<file path="src/rtl/dma_io_device.sv">
// DMA request/acknowledge handshake engine: single (gapped) or demand-mode
// transfer blocks with runtime pin polarity, Dack timeout and spurious-ack flag.
module dma_io_device #(
  parameter int HOLDOFF      = 2,
  parameter int DACK_TIMEOUT = 10
) (
  input  logic       Clock,
  input  logic       Reset_n,
  input  logic       Start,
  input  logic [7:0] Count,
  input  logic       Demand,
  input  logic       SenseDreq,
  input  logic       SenseDack,
  input  logic       Dack,
  input  logic       Eop_n,
  output logic       Dreq,
  output logic       Busy,
  output logic       Done,
  output logic       Error,
  output logic       Spurious,
  output logic [7:0] XferCount
);

  typedef enum logic [2:0] {
    S_IDLE = 3'd0,
    S_REQ  = 3'd1,
    S_GAP  = 3'd2,
    S_DONE = 3'd3,
    S_ERR  = 3'd4
  } state_t;

  localparam logic [3:0] GAP_LOAD  = 4'(HOLDOFF);
  localparam logic [7:0] TMO_LIMIT = 8'(DACK_TIMEOUT);

  state_t     state_r, state_s;
  logic [7:0] remaining_r, remaining_s;
  logic [7:0] xfer_r, xfer_s;
  logic [7:0] tmo_r, tmo_s;
  logic [3:0] gap_r, gap_s;
  logic       error_r, error_s;
  logic       spurious_r, spurious_s;

  logic       req_s;
  logic       ack_s;
  logic       start_ok_s;
  logic [7:0] tmo_inc_s;

  // Pin polarity translation stays combinational so a sense change acts at once.
  assign req_s = (state_r == S_REQ);
  assign ack_s = SenseDack ? Dack : ~Dack;
  assign Dreq  = SenseDreq ? ~req_s : req_s;

  assign start_ok_s = Start && (Count != 8'd0) &&
                      ((state_r == S_IDLE) || (state_r == S_DONE) || (state_r == S_ERR));
  assign tmo_inc_s  = tmo_r + 8'd1;

  assign Busy      = (state_r != S_IDLE);
  assign Done      = (state_r == S_DONE);
  assign Error     = error_r;
  assign Spurious  = spurious_r;
  assign XferCount = xfer_r;

  // Next-state and datapath update logic.
  always_comb begin
    state_s     = state_r;
    remaining_s = remaining_r;
    xfer_s      = xfer_r;
    tmo_s       = tmo_r;
    gap_s       = gap_r;
    error_s     = error_r;
    spurious_s  = spurious_r;

    if (ack_s && (state_r != S_REQ)) begin
      spurious_s = 1'b1;
    end else begin
      spurious_s = spurious_r;
    end

    case (state_r)
      S_IDLE: begin
        state_s = S_IDLE;
      end
      S_REQ: begin
        if (ack_s) begin
          remaining_s = remaining_r - 8'd1;
          xfer_s      = xfer_r + 8'd1;
          tmo_s       = 8'd0;
          if (!Eop_n || (remaining_r <= 8'd1)) begin
            state_s = S_DONE;
          end else if (Demand) begin
            state_s = S_REQ;
          end else begin
            state_s = S_GAP;
            gap_s   = GAP_LOAD;
          end
        end else begin
          tmo_s = tmo_inc_s;
          if (tmo_inc_s >= TMO_LIMIT) begin
            state_s = S_ERR;
            error_s = 1'b1;
          end else begin
            state_s = S_REQ;
          end
        end
      end
      S_GAP: begin
        if (gap_r <= 4'd1) begin
          state_s = S_REQ;
          gap_s   = 4'd0;
        end else begin
          state_s = S_GAP;
          gap_s   = gap_r - 4'd1;
        end
      end
      S_DONE: begin
        state_s = S_IDLE;
      end
      S_ERR: begin
        state_s = S_ERR;
        error_s = 1'b1;
      end
      default: begin
        state_s = S_IDLE;
      end
    endcase

    // An accepted Start only arises in IDLE/DONE/ERR and overrides those arms.
    if (start_ok_s) begin
      state_s     = S_REQ;
      remaining_s = Count;
      xfer_s      = 8'd0;
      tmo_s       = 8'd0;
      gap_s       = 4'd0;
      error_s     = 1'b0;
      spurious_s  = 1'b0;
    end else begin
      state_s = state_s;
    end
  end

  // State and counter registers.
  always_ff @(posedge Clock or negedge Reset_n) begin
    if (!Reset_n) begin
      state_r     <= S_IDLE;
      remaining_r <= 8'd0;
      xfer_r      <= 8'd0;
      tmo_r       <= 8'd0;
      gap_r       <= 4'd0;
      error_r     <= 1'b0;
      spurious_r  <= 1'b0;
    end else begin
      state_r     <= state_s;
      remaining_r <= remaining_s;
      xfer_r      <= xfer_s;
      tmo_r       <= tmo_s;
      gap_r       <= gap_s;
      error_r     <= error_s;
      spurious_r  <= spurious_s;
    end
  end

endmodule

</file>
<file path="config.mk">
export PLATFORM = asap7
export DESIGN_NAME = dma_io_device
export DESIGN_NICKNAME = d
export VERILOG_FILES = /design/src/rtl/dma_io_device.sv
export SDC_FILE = /design/constraint.sdc
export NUM_CORES = 1
export LEC_CHECK = 0
export BUFFER_PORTS_ARGS = -buffer_cell BUFx2_ASAP7_75t_R
export CORE_ASPECT_RATIO = 0.8
export CORE_UTILIZATION = 25
export CORNER = BC
export DETAILED_ROUTE_END_ITERATION = 10
export GPL_TIMING_DRIVEN = 0
export HOLD_SLACK_MARGIN = 3.0
export PLACE_DENSITY = 0.53
export SKIP_CTS_REPAIR_TIMING = 1
export SLEW_MARGIN = 20
export SYNTH_ARGS = -nofsm -noshare
export SYNTH_HDL_FRONTEND = slang
export SYNTH_SLANG_ARGS = --single-unit
</file>
<file path="constraint.sdc">
# times in ps, capacitances in fF
create_clock -name Clock -period 180 [get_ports Clock]
set_input_delay 45 -clock Clock [delete_from_list [all_inputs] [get_ports Clock]]
set_output_delay 45 -clock Clock [all_outputs]
set_load 1 [all_outputs]
</file>
==> results.md, run 1 <==
- Run status: finished with violations
- Violated checks: setup timing
- Clock transition at the register clock pins on the worst setup and hold paths after CTS: 17 ps
- Number of violations of the max-capacitance limit: 0
- Area contributors post-synth: DFFASRHQNx1, OA21x2, AND3x1, AO21x1, INVx1
- Final routed DRC violation total: 0
- Width of the die: 14.0 um
- Detailed-routing wirelength on M2: 287 um
- Cell count after synthesis: 211
- Iteration-0 DRC count of the detailed router: 54
- Layout Cells excl Fill: approximately 380
- Leak Pwr: 21.1 nW
- Clock network latency to the later pin of the worst-skew pair: 42 ps
- Combined area of all synthesized cells: 28.8 sq um
- Average cell area after synthesis: around 0.14 sq um
- Clock tree sinks: 33
- Remaining global-route overflow: 0
- Num CTS Buffers: 5
- Detailed-routed wire length on M3: 284 um
- Detailed-routed wire length on M4: 58 um
- Final period util: 122%
- Router iterations before antenna repair: 4
- Seq/Total Area, Yosys: 43.4%
- Data required time of the critical path: 135 ps
- DR vias: 2355
- IO Port Bufs: 28
- Min setup slack post-route: -40.1 ps
- Number of core rows: 35
- CTS H-Tree Depth: 2
- Pwr Density: 41800 nW/um^2
- Number of antenna-violating nets in the routed design: 0
- Number of buffers on the longest clock path: 2
- Largest vdd supply drop: between 7 and 8 mV
- Starting utilization of the core area: 25.5%
- Setup violations, final: 36
- Peak Freq: 4540 MHz
- Routed length per placed instance: approximately 1.7 um
- Weighted congestion reported at the end of routability-driven placement: 0.512
- Yosys top cell area share: 43.4%
- Crit Path Class: reg2out
- Area of the core: 113 sq um
- Number of warnings issued by yosys: 1
- Slew @ Worst Pin: 123 ps
- Synth-to-Final Area Change: 34.2%
- Area of the die: around 160 sq um
- Post-route standard cell area excluding fillers: around 39 sq um
- Post-layout net count: approximately 320
- Setup TNS: -449 ps
- Ratio of cells with drive above 1 in the final layout: 39.5%
- GRT Resource Usage Total: 4.80%
- Count of boundary I/O pins: 29
- Setup repair after global routing missed its margin: true
- Unique cell type count in the Yosys netlist: 31
- Clock tree skew after final layout: 2.38 ps
- Total routed wirelength: 651 um
- Shortest period the worst path allows: 220 ps
- Placed cell area: 34.3 sq um
- WP data arrival: 175 ps
- Simple-gate share of the synthesized area: 23.5%
- Compound-gate portion of the synthesized area: between 20 and 25%
- Fraction of synthesized cell area in xor and xnor cells: 4.00%
- Top cell type by total area after synthesis: DFFASRHQNx1
- First-pass GRT wire length: ~1000 um
- Relative slew margins: 61.5%
- Number of global-route vias before repair: 2105
- CTS tree: built
- Maximum fanout along the worst path: 6
- Die H: 11.6 um
- Final count of hold timing violations: 0
- Main combinational cell family by area after synthesis: simple AND/OR/NAND/NOR gates
- Kind of capture point of the worst setup path: output port
- Number of vias per cell: 6.26
- Number of instances in the placed design: 341
- Detailed placement HPWL: 448 um
- Class of the most critical hold timing path: in2async
- Largest net degree at the start of global routing: 34
- Register bit count reported by yosys: 33
- Startpoint type of the worst setup path: flip-flop
- Final worst hold slack: 17.2 ps
- Ant diodes: 0
- Library cell used as clock root buffer: BUFx4
- Adder and majority gate portion of the synthesized area: 0%
- Pins Over Slew Limit: 0
[cell usage after synthesis]
cell type	n
OAI21x1	3
AND4x1	3
AND5x1	1
DFFASRHQNx1	33
OA21x2	17
AOI21x1	5
TIEHIx1	1
AND3x1	19
AO32x1	6
OR2x2	3
AND2x4	1
BUFx3	3
OR4x1	7
NAND2x1	10
AO211x2	1
XNOR2x2	4
AOI211x1	2
AO22x1	1
AND3x2	1
NOR2x1	10
BUFx2	4
OR5x1	2
AO221x1	2
AO21x1	17
AND2x2	11
AO33x2	1
XNOR2x1	2
INVx1	32
OR3x1	6
XOR2x2	1
AO222x2	2
[power breakdown]
group / switching (mW) / internal, mW
Sequential: 0.0809 / 0.344
Combinational: 0.429 / 0.547
Clock: 0.104 / 0.109
Total: 0.613 / 1.00
[per-layer routing]
layer | track usage, % | vias to the layer above | part of all wire, %
M3 | 8.41 | 125 | 44
M6 | 0 | 0 | 0
M2 | 11.6 | 1323 | 44
M1 | - | 886 | -
M4 | 1.96 | 21 | 8.9
M7 | 0 | - | 0
M5 | 1.67 | 0 | 2.9
[critical path, stage by stage (launching register included)]
cell	delay [ps]
DFFASRHQNx1	40
BUFx3	18
INVx2	6
OR3x1	23
BUFx6f	14
XNOR2x2	20
BUFx3	12
[per-stage QoR]
step	utilization [%]	setup slack, ps	power, mW
5_1_grt	34.3	-45.7	1.67
3_5_place_dp	30.4	-44.0	1.17
2_1_floorplan	-	-12.2	1.04
4_1_cts	31.2	-59.7	1.38
3_3_place_gp	30.4	-43.8	1.16
6_report	34.3	-40.1	1.61
[cell families (layout without fill, tap and decap cells)]
family / Yosys count / count (layout)
buffers and inverters: 39 / 102
XOR/XNOR: 7 / 7
AO/OA/AOI/OAI: 57 / 57
other: 1 / 33
AND/OR/NAND/NOR: 74 / 74
flip-flops: 33 / 33
[worst paths after layout]
kind                       startpoint        endpoint  slack (ps)  depth (start not counted)
setup / recovery           state_r[1]            Dreq         -40                          6
hold reg to reg              gap_r[3]        gap_r[3]          46                          2
max in group asynchronous     Reset_n  remaining_r[3]         132                          1
min in group Clock           Count[7]  remaining_r[7]          17                          2
setup reg to reg           state_r[2]  remaining_r[1]         -20                          8
hold / removal                Reset_n    XferCount[4]          17                          1
[state kept, by name, summed over array words and instances, names as in the netlist]
signal,flops
tmo_r,8
Spurious,1
Error,1
state_r,3
remaining_r,8
gap_r,4
XferCount,8
[area by class of cell]
| cell class | count | area (sq um) |
|---|---|---|
| fillers | 597 | 74.1 |
| flip-flops and latches | 33 | 12.5 |
| clock inverters | 2 | 0.146 |
| repair buffers | 55 | 4.80 |
| tie cells | 33 | 1.44 |
| inverters | 32 | 1.47 |
| multi-input cells | 138 | 14.5 |
| well taps | 70 | 2.04 |
| plain buffers | 7 | 1.02 |
| clock buffers | 6 | 0.744 |
[placed cells by master (no fill, tap or decap), types with 3 or more instances in the layout]
master,count
DFFASRHQNx1,33
TIEHIx1,33
INVx1,28
BUFx3,26
BUFx2,25
AND3x1,19
OA21x2,17
AO21x1,16
NOR2x1,10
BUFx6f,10
NAND2x1,10
AND2x2,9
OR4x1,6
AO32x1,6
OR3x1,5
AOI21x1,5
BUFx4,5
XNOR2x2,4
INVx2,3
INVx3,3
OAI21x1,3
AND2x4,3
OR2x2,3
Note: power is estimated with default switching activity, not from simulation.
==> inputs of run 2 (changes only) <==
--- a/config.mk
+++ b/config.mk
@@ -13,6 +13,7 @@
 export GPL_TIMING_DRIVEN = 0
 export HOLD_SLACK_MARGIN = 3.0
 export PLACE_DENSITY = 0.53
+export SETUP_SLACK_MARGIN = 2.0
 export SKIP_CTS_REPAIR_TIMING = 1
 export SLEW_MARGIN = 20
 export SYNTH_ARGS = -nofsm -noshare
==> run 2 against run 1 <==
Global-route usage about the same. Non-clock buffer count is 1 higher. The flow still finishes with violations (setup timing). Worst setup slack improved by 0.95 ps. Hold slack got worse by 0.64 ps. Sequential share of layout area is essentially flat. Power rose by 0.43%. Clock power grew 18%. Count of clock-buffer cells in the layout is 1 higher. Wire length up 2.3%. Combinational power fell by 3.2%. Final cell count increased by 0.53%.
==> results.md, run 2 (synthesized netlist as in run 1, its figures left out) <==
- Routed length per placed instance: 1.76 um (+1.8%)
- Starting utilization of the core area: 25.5% (unchanged)
- Longest individual stage delay on the worst path: 40 ps (about the same)
- First-pass GRT wire length: 993 um (+0.61%)
- Library cell used as clock root buffer: BUFx4
- Clock tree skew after final layout: 2.59 ps (+0.208 ps)
- Count of boundary I/O pins: 29 (unchanged)
- Relative slew margins: 63.7% (+2.3 points)
- Shortest period the worst path allows: 219 ps (-0.950 ps)
- Largest vdd supply drop: 7.01 mV (-0.61%)
- Clock network latency to the later pin of the worst-skew pair: 42 ps (about the same)
- IO Port Bufs: 28 (unchanged)
- Overall power after layout: 1.62 mW (+0.43%)
- Setup repair after global routing missed its margin: true
- Worst setup path startpoint: state_r[1]
- Crit Path Class: reg2out
- Origin of the critical flop-to-flop path: state_r[0]
- Power share of the sequential group: 26.3% (about the same)
- Post-layout net count: 323 (+0.62%)
- Maximum fanout along the worst path: 4 (-2)
- NetSw: 0.611 mW (-0.38%)
- Number of vias per cell: 6.24 (-0.32%)
- Pwr Density: 41900 nW/um^2 (+0.36%)
- Worst reg2reg path depth: 7 (-1)
- Leak Pwr: 20.8 nW (-1.3%)
- Worst setup slack after placement: -43.7 ps (+0.277 ps)
- Data required time of the critical path: 135 ps (about the same)
- Levels on crit path: 6 (unchanged)
- Num CTS Buffers: 5 (unchanged)
- Number of core rows: 35 (unchanged)
- Ordered cell list for the critical path: BUFx3, INVx2, OR3x1, BUFx6f, XNOR2x2, BUFx3
- CTS H-Tree Depth: 2 (unchanged)
- Multi-input logic area: 14.6 sq um (+1.0%)
- Router iterations before antenna repair: 3 (-1)
- Clock tree sinks: 33 (unchanged)
- Clock share of power: 15.5% (+2.3 points)
- Number of buffers on the longest clock path: 2 (unchanged)
- Pins Over Slew Limit: 0 (unchanged)
- Peak Freq: 4560 MHz (+0.43%)
- Final routed DRC violation total: 0 (unchanged)
- DR vias: 2360 (+0.21%)
- Register area: 12.5 sq um (unchanged)
- Min setup slack post-route: -39.2 ps (+0.950 ps)
- Endpoint of the worst register-to-register path: remaining_r[1]
- Startpoint type of the worst setup path: flip-flop
- Cell internal pwr: 1.01 mW (+0.93%)
- Final count of hold timing violations: 0 (unchanged)
- Run status: finished with violations
- Detailed-routing wirelength on M2: 302 um (+5.2%)
- Iteration-0 DRC count of the detailed router: 75 (+39%)
- GRT Resource Usage Total: 4.79% (about the same)
- Number of instances in the placed design: 341 (unchanged)
- Largest net degree at the start of global routing: 34 (unchanged)
- Sw Share: 37.7% (-0.31 points)
- Filler cell count: 564 (-5.5%)
- Detailed-routed wire length on M3: 291 um (+2.5%)
- Critical Path Slowest Stage Cell: DFFASRHQNx1
- Cell family with most CP delay: buffers and inverters
- Detailed-routed wire length on M4: 55 um (-5.2%)
- Synth-to-Final Area Change: 34.3% (about the same)
- Setup violations, final: 32 (-11%)
- Crit path top cell by count: BUFx3
- Ant diodes: 0 (unchanged)
- Slew @ Worst Pin: 116 ps (-7.24 ps)
- Most frequent cells in the layout: DFFASRHQNx1, TIEHIx1, BUFx3
- Kind of capture point of the worst setup path: output port
- Class of the most critical hold timing path: in2async
- Ratio of cells with drive above 1 in the final layout: 39.3% (-0.26 points)
- Number of antenna-violating nets in the routed design: 0 (unchanged)
- Violated checks: setup timing
- Area of the core: 113 sq um (unchanged)
- Area of the die: 162 sq um (unchanged)
- Number of violations of the max-capacitance limit: 0 (unchanged)
- Layout Cells excl Fill: 378 (+0.53%)
- Clock transition at the register clock pins on the worst setup and hold paths after CTS: 16 ps (about the same)
- Number of global-route vias before repair: 2010 (-4.5%)
- WP data arrival: 174 ps (about the same)
- Total routed wirelength: 666 um (+2.3%)
- Width of the die: 14.0 um (unchanged)
- Die H: 11.6 um (unchanged)
- Weighted congestion reported at the end of routability-driven placement: 0.506 (-1.3%)
- Comb power frac: 58.3% (-2.1 points)
- CTS tree: built
- Count of buffer and inverter cells on the critical path: 4 (unchanged)
- FF-to-FF setup slack: -18 ps (+2 ps)
- Detailed placement HPWL: 451 um (+0.62%)
- Final period util: 122% (-0.53 points)
- Remaining global-route overflow: 0 (unchanged)
- Endpoint of the worst setup timing path: Dreq
[run 2: per-layer routing]
metal,GRT usage (%),part of all wire [%],vias to the layer above
M1,-,-,892
M2,12.0,45,1324
M4,1.86,8.3,21
M3,8.43,44,123
M6,0,0,0
M5,1.33,2.6,0
M7,0,0,-
[run 2: metrics by stage]
stage	setup TNS, ps	instance area [sq um]	util [%]	hold slack [ps]
2_1_floorplan	-36.1	30.3	-	28.1
3_3_place_gp	-608	34.3	30.4	46.6
3_5_place_dp	-622	34.3	30.4	45.4
4_1_cts	-463	35.4	31.4	17.1
5_1_grt	-433	38.7	34.3	15.9
6_report	-313	38.7	34.3	16.6
[run 2: power groups by stage]
stage / combinational [mW] / clock (mW) / sequential (mW)
global route: 0.986 / 0.263 / 0.430
finish: 0.945 / 0.251 / 0.426
floorplan: 0.612 / 0 / 0.428
global placement: 0.724 / 0 / 0.440
detailed placement: 0.728 / 0 / 0.441
CTS: 0.730 / 0.254 / 0.435
[run 2: worst min path at each step]
stage / startpoint / end / slack [ps]
finish: Reset_n / gap_r[1] / 17
global route: Count[7] / remaining_r[7] / 16
CTS: Count[7] / remaining_r[7] / 17
detailed placement: gap_r[3] / gap_r[3] / 45
global placement: gap_r[3] / gap_r[3] / 47
floorplan: Reset_n / Error / 28
[run 2: area by class of cell]
| class | count | share of cell area, % |
|---|---|---|
| clock buffer | 7 | 2.53 |
| sequential | 33 | 32.3 |
| tap | 70 | 5.28 |
| multi-input combinational | 139 | 37.8 |
| clock inverter | 1 | 0.226 |
| inverter | 32 | 3.77 |
| timing repair buffer | 56 | 12.1 |
| tie | 33 | 3.73 |
| buffer | 7 | 2.19 |
==> inputs of run 3 (changes only) <==
==> constraint.sdc (replaced) <==
# times in ps, capacitances in fF
create_clock -name Clock -period 180 [get_ports Clock]
set_input_delay 36 -clock Clock [delete_from_list [all_inputs] [get_ports Clock]]
set_output_delay 36 -clock Clock [all_outputs]
set_load 1 [all_outputs]
==> run 3 against run 2 <==
The run still ends with setup timing unresolved. Die area unchanged. Register-to-register slack better by 9 ps. Clock power down 16%. Highest routed layer unchanged. Non-clock buffer count up 6. Global-route usage down 0.19 points. Design area up 2.0%. Largest cell class unchanged. Power up 1.4%. Via count up 1.9%. Critical path depth unchanged. Sequential power about the same. Combinational power up 7%.
==> results.md, run 3 (synthesized netlist as in run 1, its figures left out) <==
- Run status: finished with violations
- Violated checks: setup timing
- Crit Path Class: reg2out
- Number of instances in the placed design: 341 (unchanged)
- Remaining global-route overflow: 0 (unchanged)
- Detailed-routing wirelength on M2: 286 um (-5.3%)
- Shortest period the worst path allows: 210 ps (-8.86 ps)
- GRT M3 Usage: 7.93% (-0.49 points)
- Setup violations, final: 24 (-25%)
- FF-to-FF setup slack: -10 ps (+9 ps)
- Ant diodes: 0 (unchanged)
- Class of the most critical hold timing path: in2reg
- Clock tree skew after final layout: 1.97 ps (-0.617 ps)
- CTS H-Tree Depth: 2 (unchanged)
- Number of buffers on the longest clock path: 2 (unchanged)
- Number of core rows: 35 (unchanged)
- Clock network latency to the later pin of the worst-skew pair: 41 ps (about the same)
- GRT M4 Usage: 1.66% (-0.20 points)
- Worst reg2reg path depth: 6 (-1)
- Relative slew margins: 64.7% (+0.93 points)
- GRT Resource Usage Total: 4.61% (-0.19 points)
- Detailed placement HPWL: 445 um (-1.4%)
- DR vias: 2406 (+1.9%)
- Endpoint of the worst setup timing path: Dreq
- Clock transition at the register clock pins on the worst setup and hold paths after CTS: 16 ps (about the same)
- Detailed-routed wire length on M4: 69 um (+25%)
- Origin of the critical flop-to-flop path: state_r[0]
- Hold path startpoint: Count[7]
- Number of global-route vias before repair: 1983 (-1.3%)
- Maximum fanout along the worst path: 6 (+2)
- Area of the die: 162 sq um (unchanged)
- Clock tree sinks: 33 (unchanged)
- Number of vias per cell: 6.27 (+0.36%)
- Routed length per placed instance: 1.72 um (-2.2%)
- Num CTS Buffers: 5 (unchanged)
- Number of violations of the max-capacitance limit: 0 (unchanged)
- Peak Freq: 4750 MHz (+4.2%)
- Router iterations before antenna repair: 4 (+1)
- Endpoint of the worst register-to-register path: XferCount[4]
- M2 GRT Util: 11.9% (-0.11 points)
- Final routed DRC violation total: 0 (unchanged)
- Post-route standard cell area excluding fillers: 39.4 sq um (+2.0%)
- Layout Cells excl Fill: 384 (+1.6%)
- Width of the die: 14.0 um (unchanged)
- First-pass GRT wire length: 956 um (-3.7%)
- Min setup slack post-route: -30.3 ps (+8.86 ps)
- Starting utilization of the core area: 25.5% (unchanged)
- Peak-usage layer in the global routing report: M2
- Largest net degree at the start of global routing: 34 (unchanged)
- Weighted congestion reported at the end of routability-driven placement: 0.506 (about the same)
- CTS tree: built
- Most frequent cells in the layout: DFFASRHQNx1, TIEHIx1, BUFx3
- Largest vdd supply drop: 7.30 mV (+4.3%)
- Slew @ Worst Pin: 113 ps (-2.99 ps)
- Iteration-0 DRC count of the detailed router: 58 (-23%)
- Data required time of the critical path: 144 ps (+9 ps)
- Total routed wirelength: 662 um (-0.60%)
- Detailed-routed wire length on M3: 290 um (-0.34%)
- Number of antenna-violating nets in the routed design: 0 (unchanged)
- Kind of capture point of the worst setup path: output port
- Count of boundary I/O pins: 29 (unchanged)
- Pins Over Slew Limit: 0 (unchanged)
- Setup repair after global routing missed its margin: true
- Placed cell area: 34.4 sq um (about the same)
- Final period util: 117% (-4.9 points)
- Library cell used as clock root buffer: BUFx4
- Worst setup path startpoint: state_r[1]
- Pwr Density: 41700 nW/um^2 (-0.51%)
- IO Port Bufs: 28 (unchanged)
- Leak Pwr: 21.6 nW (+3.6%)
- Startpoint type of the worst setup path: flip-flop
- WP data arrival: 174 ps (about the same)
- Final count of hold timing violations: 0 (unchanged)
- Synth-to-Final Area Change: 37.0%
- Area of the core: 113 sq um (unchanged)
- Ratio of cells with drive above 1 in the final layout: 41.7% (+2.4 points)
- Post-layout net count: 329 (+1.9%)
- Die H: 11.6 um (unchanged)
[run 3: per-stage QoR]
stage	setup WS (ps)	power (mW)	setup TNS (ps)	util, %	hold WS (ps)
after global placement	-35.0	1.17	-452	30.5	46.6
final	-30.3	1.64	-154	35.0	8.52
after detailed placement	-34.6	1.17	-450	30.5	45.4
after CTS	-50.0	1.38	-427	31.2	8.01
after floorplan	-3.21	1.04	-10.4	-	19.1
after global routing	-37.1	1.70	-253	35.0	7.01
[run 3: critical path, stage by stage (launching register included)]
cell and delay, ps:
DFFASRHQNx1 40, BUFx3 18, INVx2 7, OR3x1 21, BUFx6f 14, XNOR2x2 19
BUFx2 13
[run 3: final cells by class]
class | instances | area (sq um)
Inverter | 32 | 1.49
Tie cell | 33 | 1.44
Buffer | 7 | 0.904
Fill cell | 572 | 73.3
Sequential cell | 33 | 12.5
Multi-Input combinational cell | 139 | 14.8
Clock buffer | 6 | 0.744
Tap cell | 70 | 2.04
Clock inverter | 2 | 0.146
Timing Repair Buffer | 62 | 5.35
[run 3: worst min path at each step]
stage,end,slack (ps),cells after the start
after floorplan,Error,19,0
after detailed placement,gap_r[3],45,2
after global placement,gap_r[3],47,2
after global routing,remaining_r[7],7,2
after CTS,remaining_r[7],8,2
final,remaining_r[7],9,2
[run 3: layer usage]
| metal | up-vias | share of wire (%) |
|---|---|---|
| M1 | 905 | - |
| M2 | 1326 | 43 |
| M3 | 154 | 44 |
| M4 | 21 | 10 |
| M5 | 0 | 2.3 |
| M6 | 0 | 0 |
| M7 | - | 0 |
[run 3: power breakdown]
part	internal, mW	switching, mW
combinational	0.567	0.439
sequential	0.344	0.0830
clock	0.109	0.101
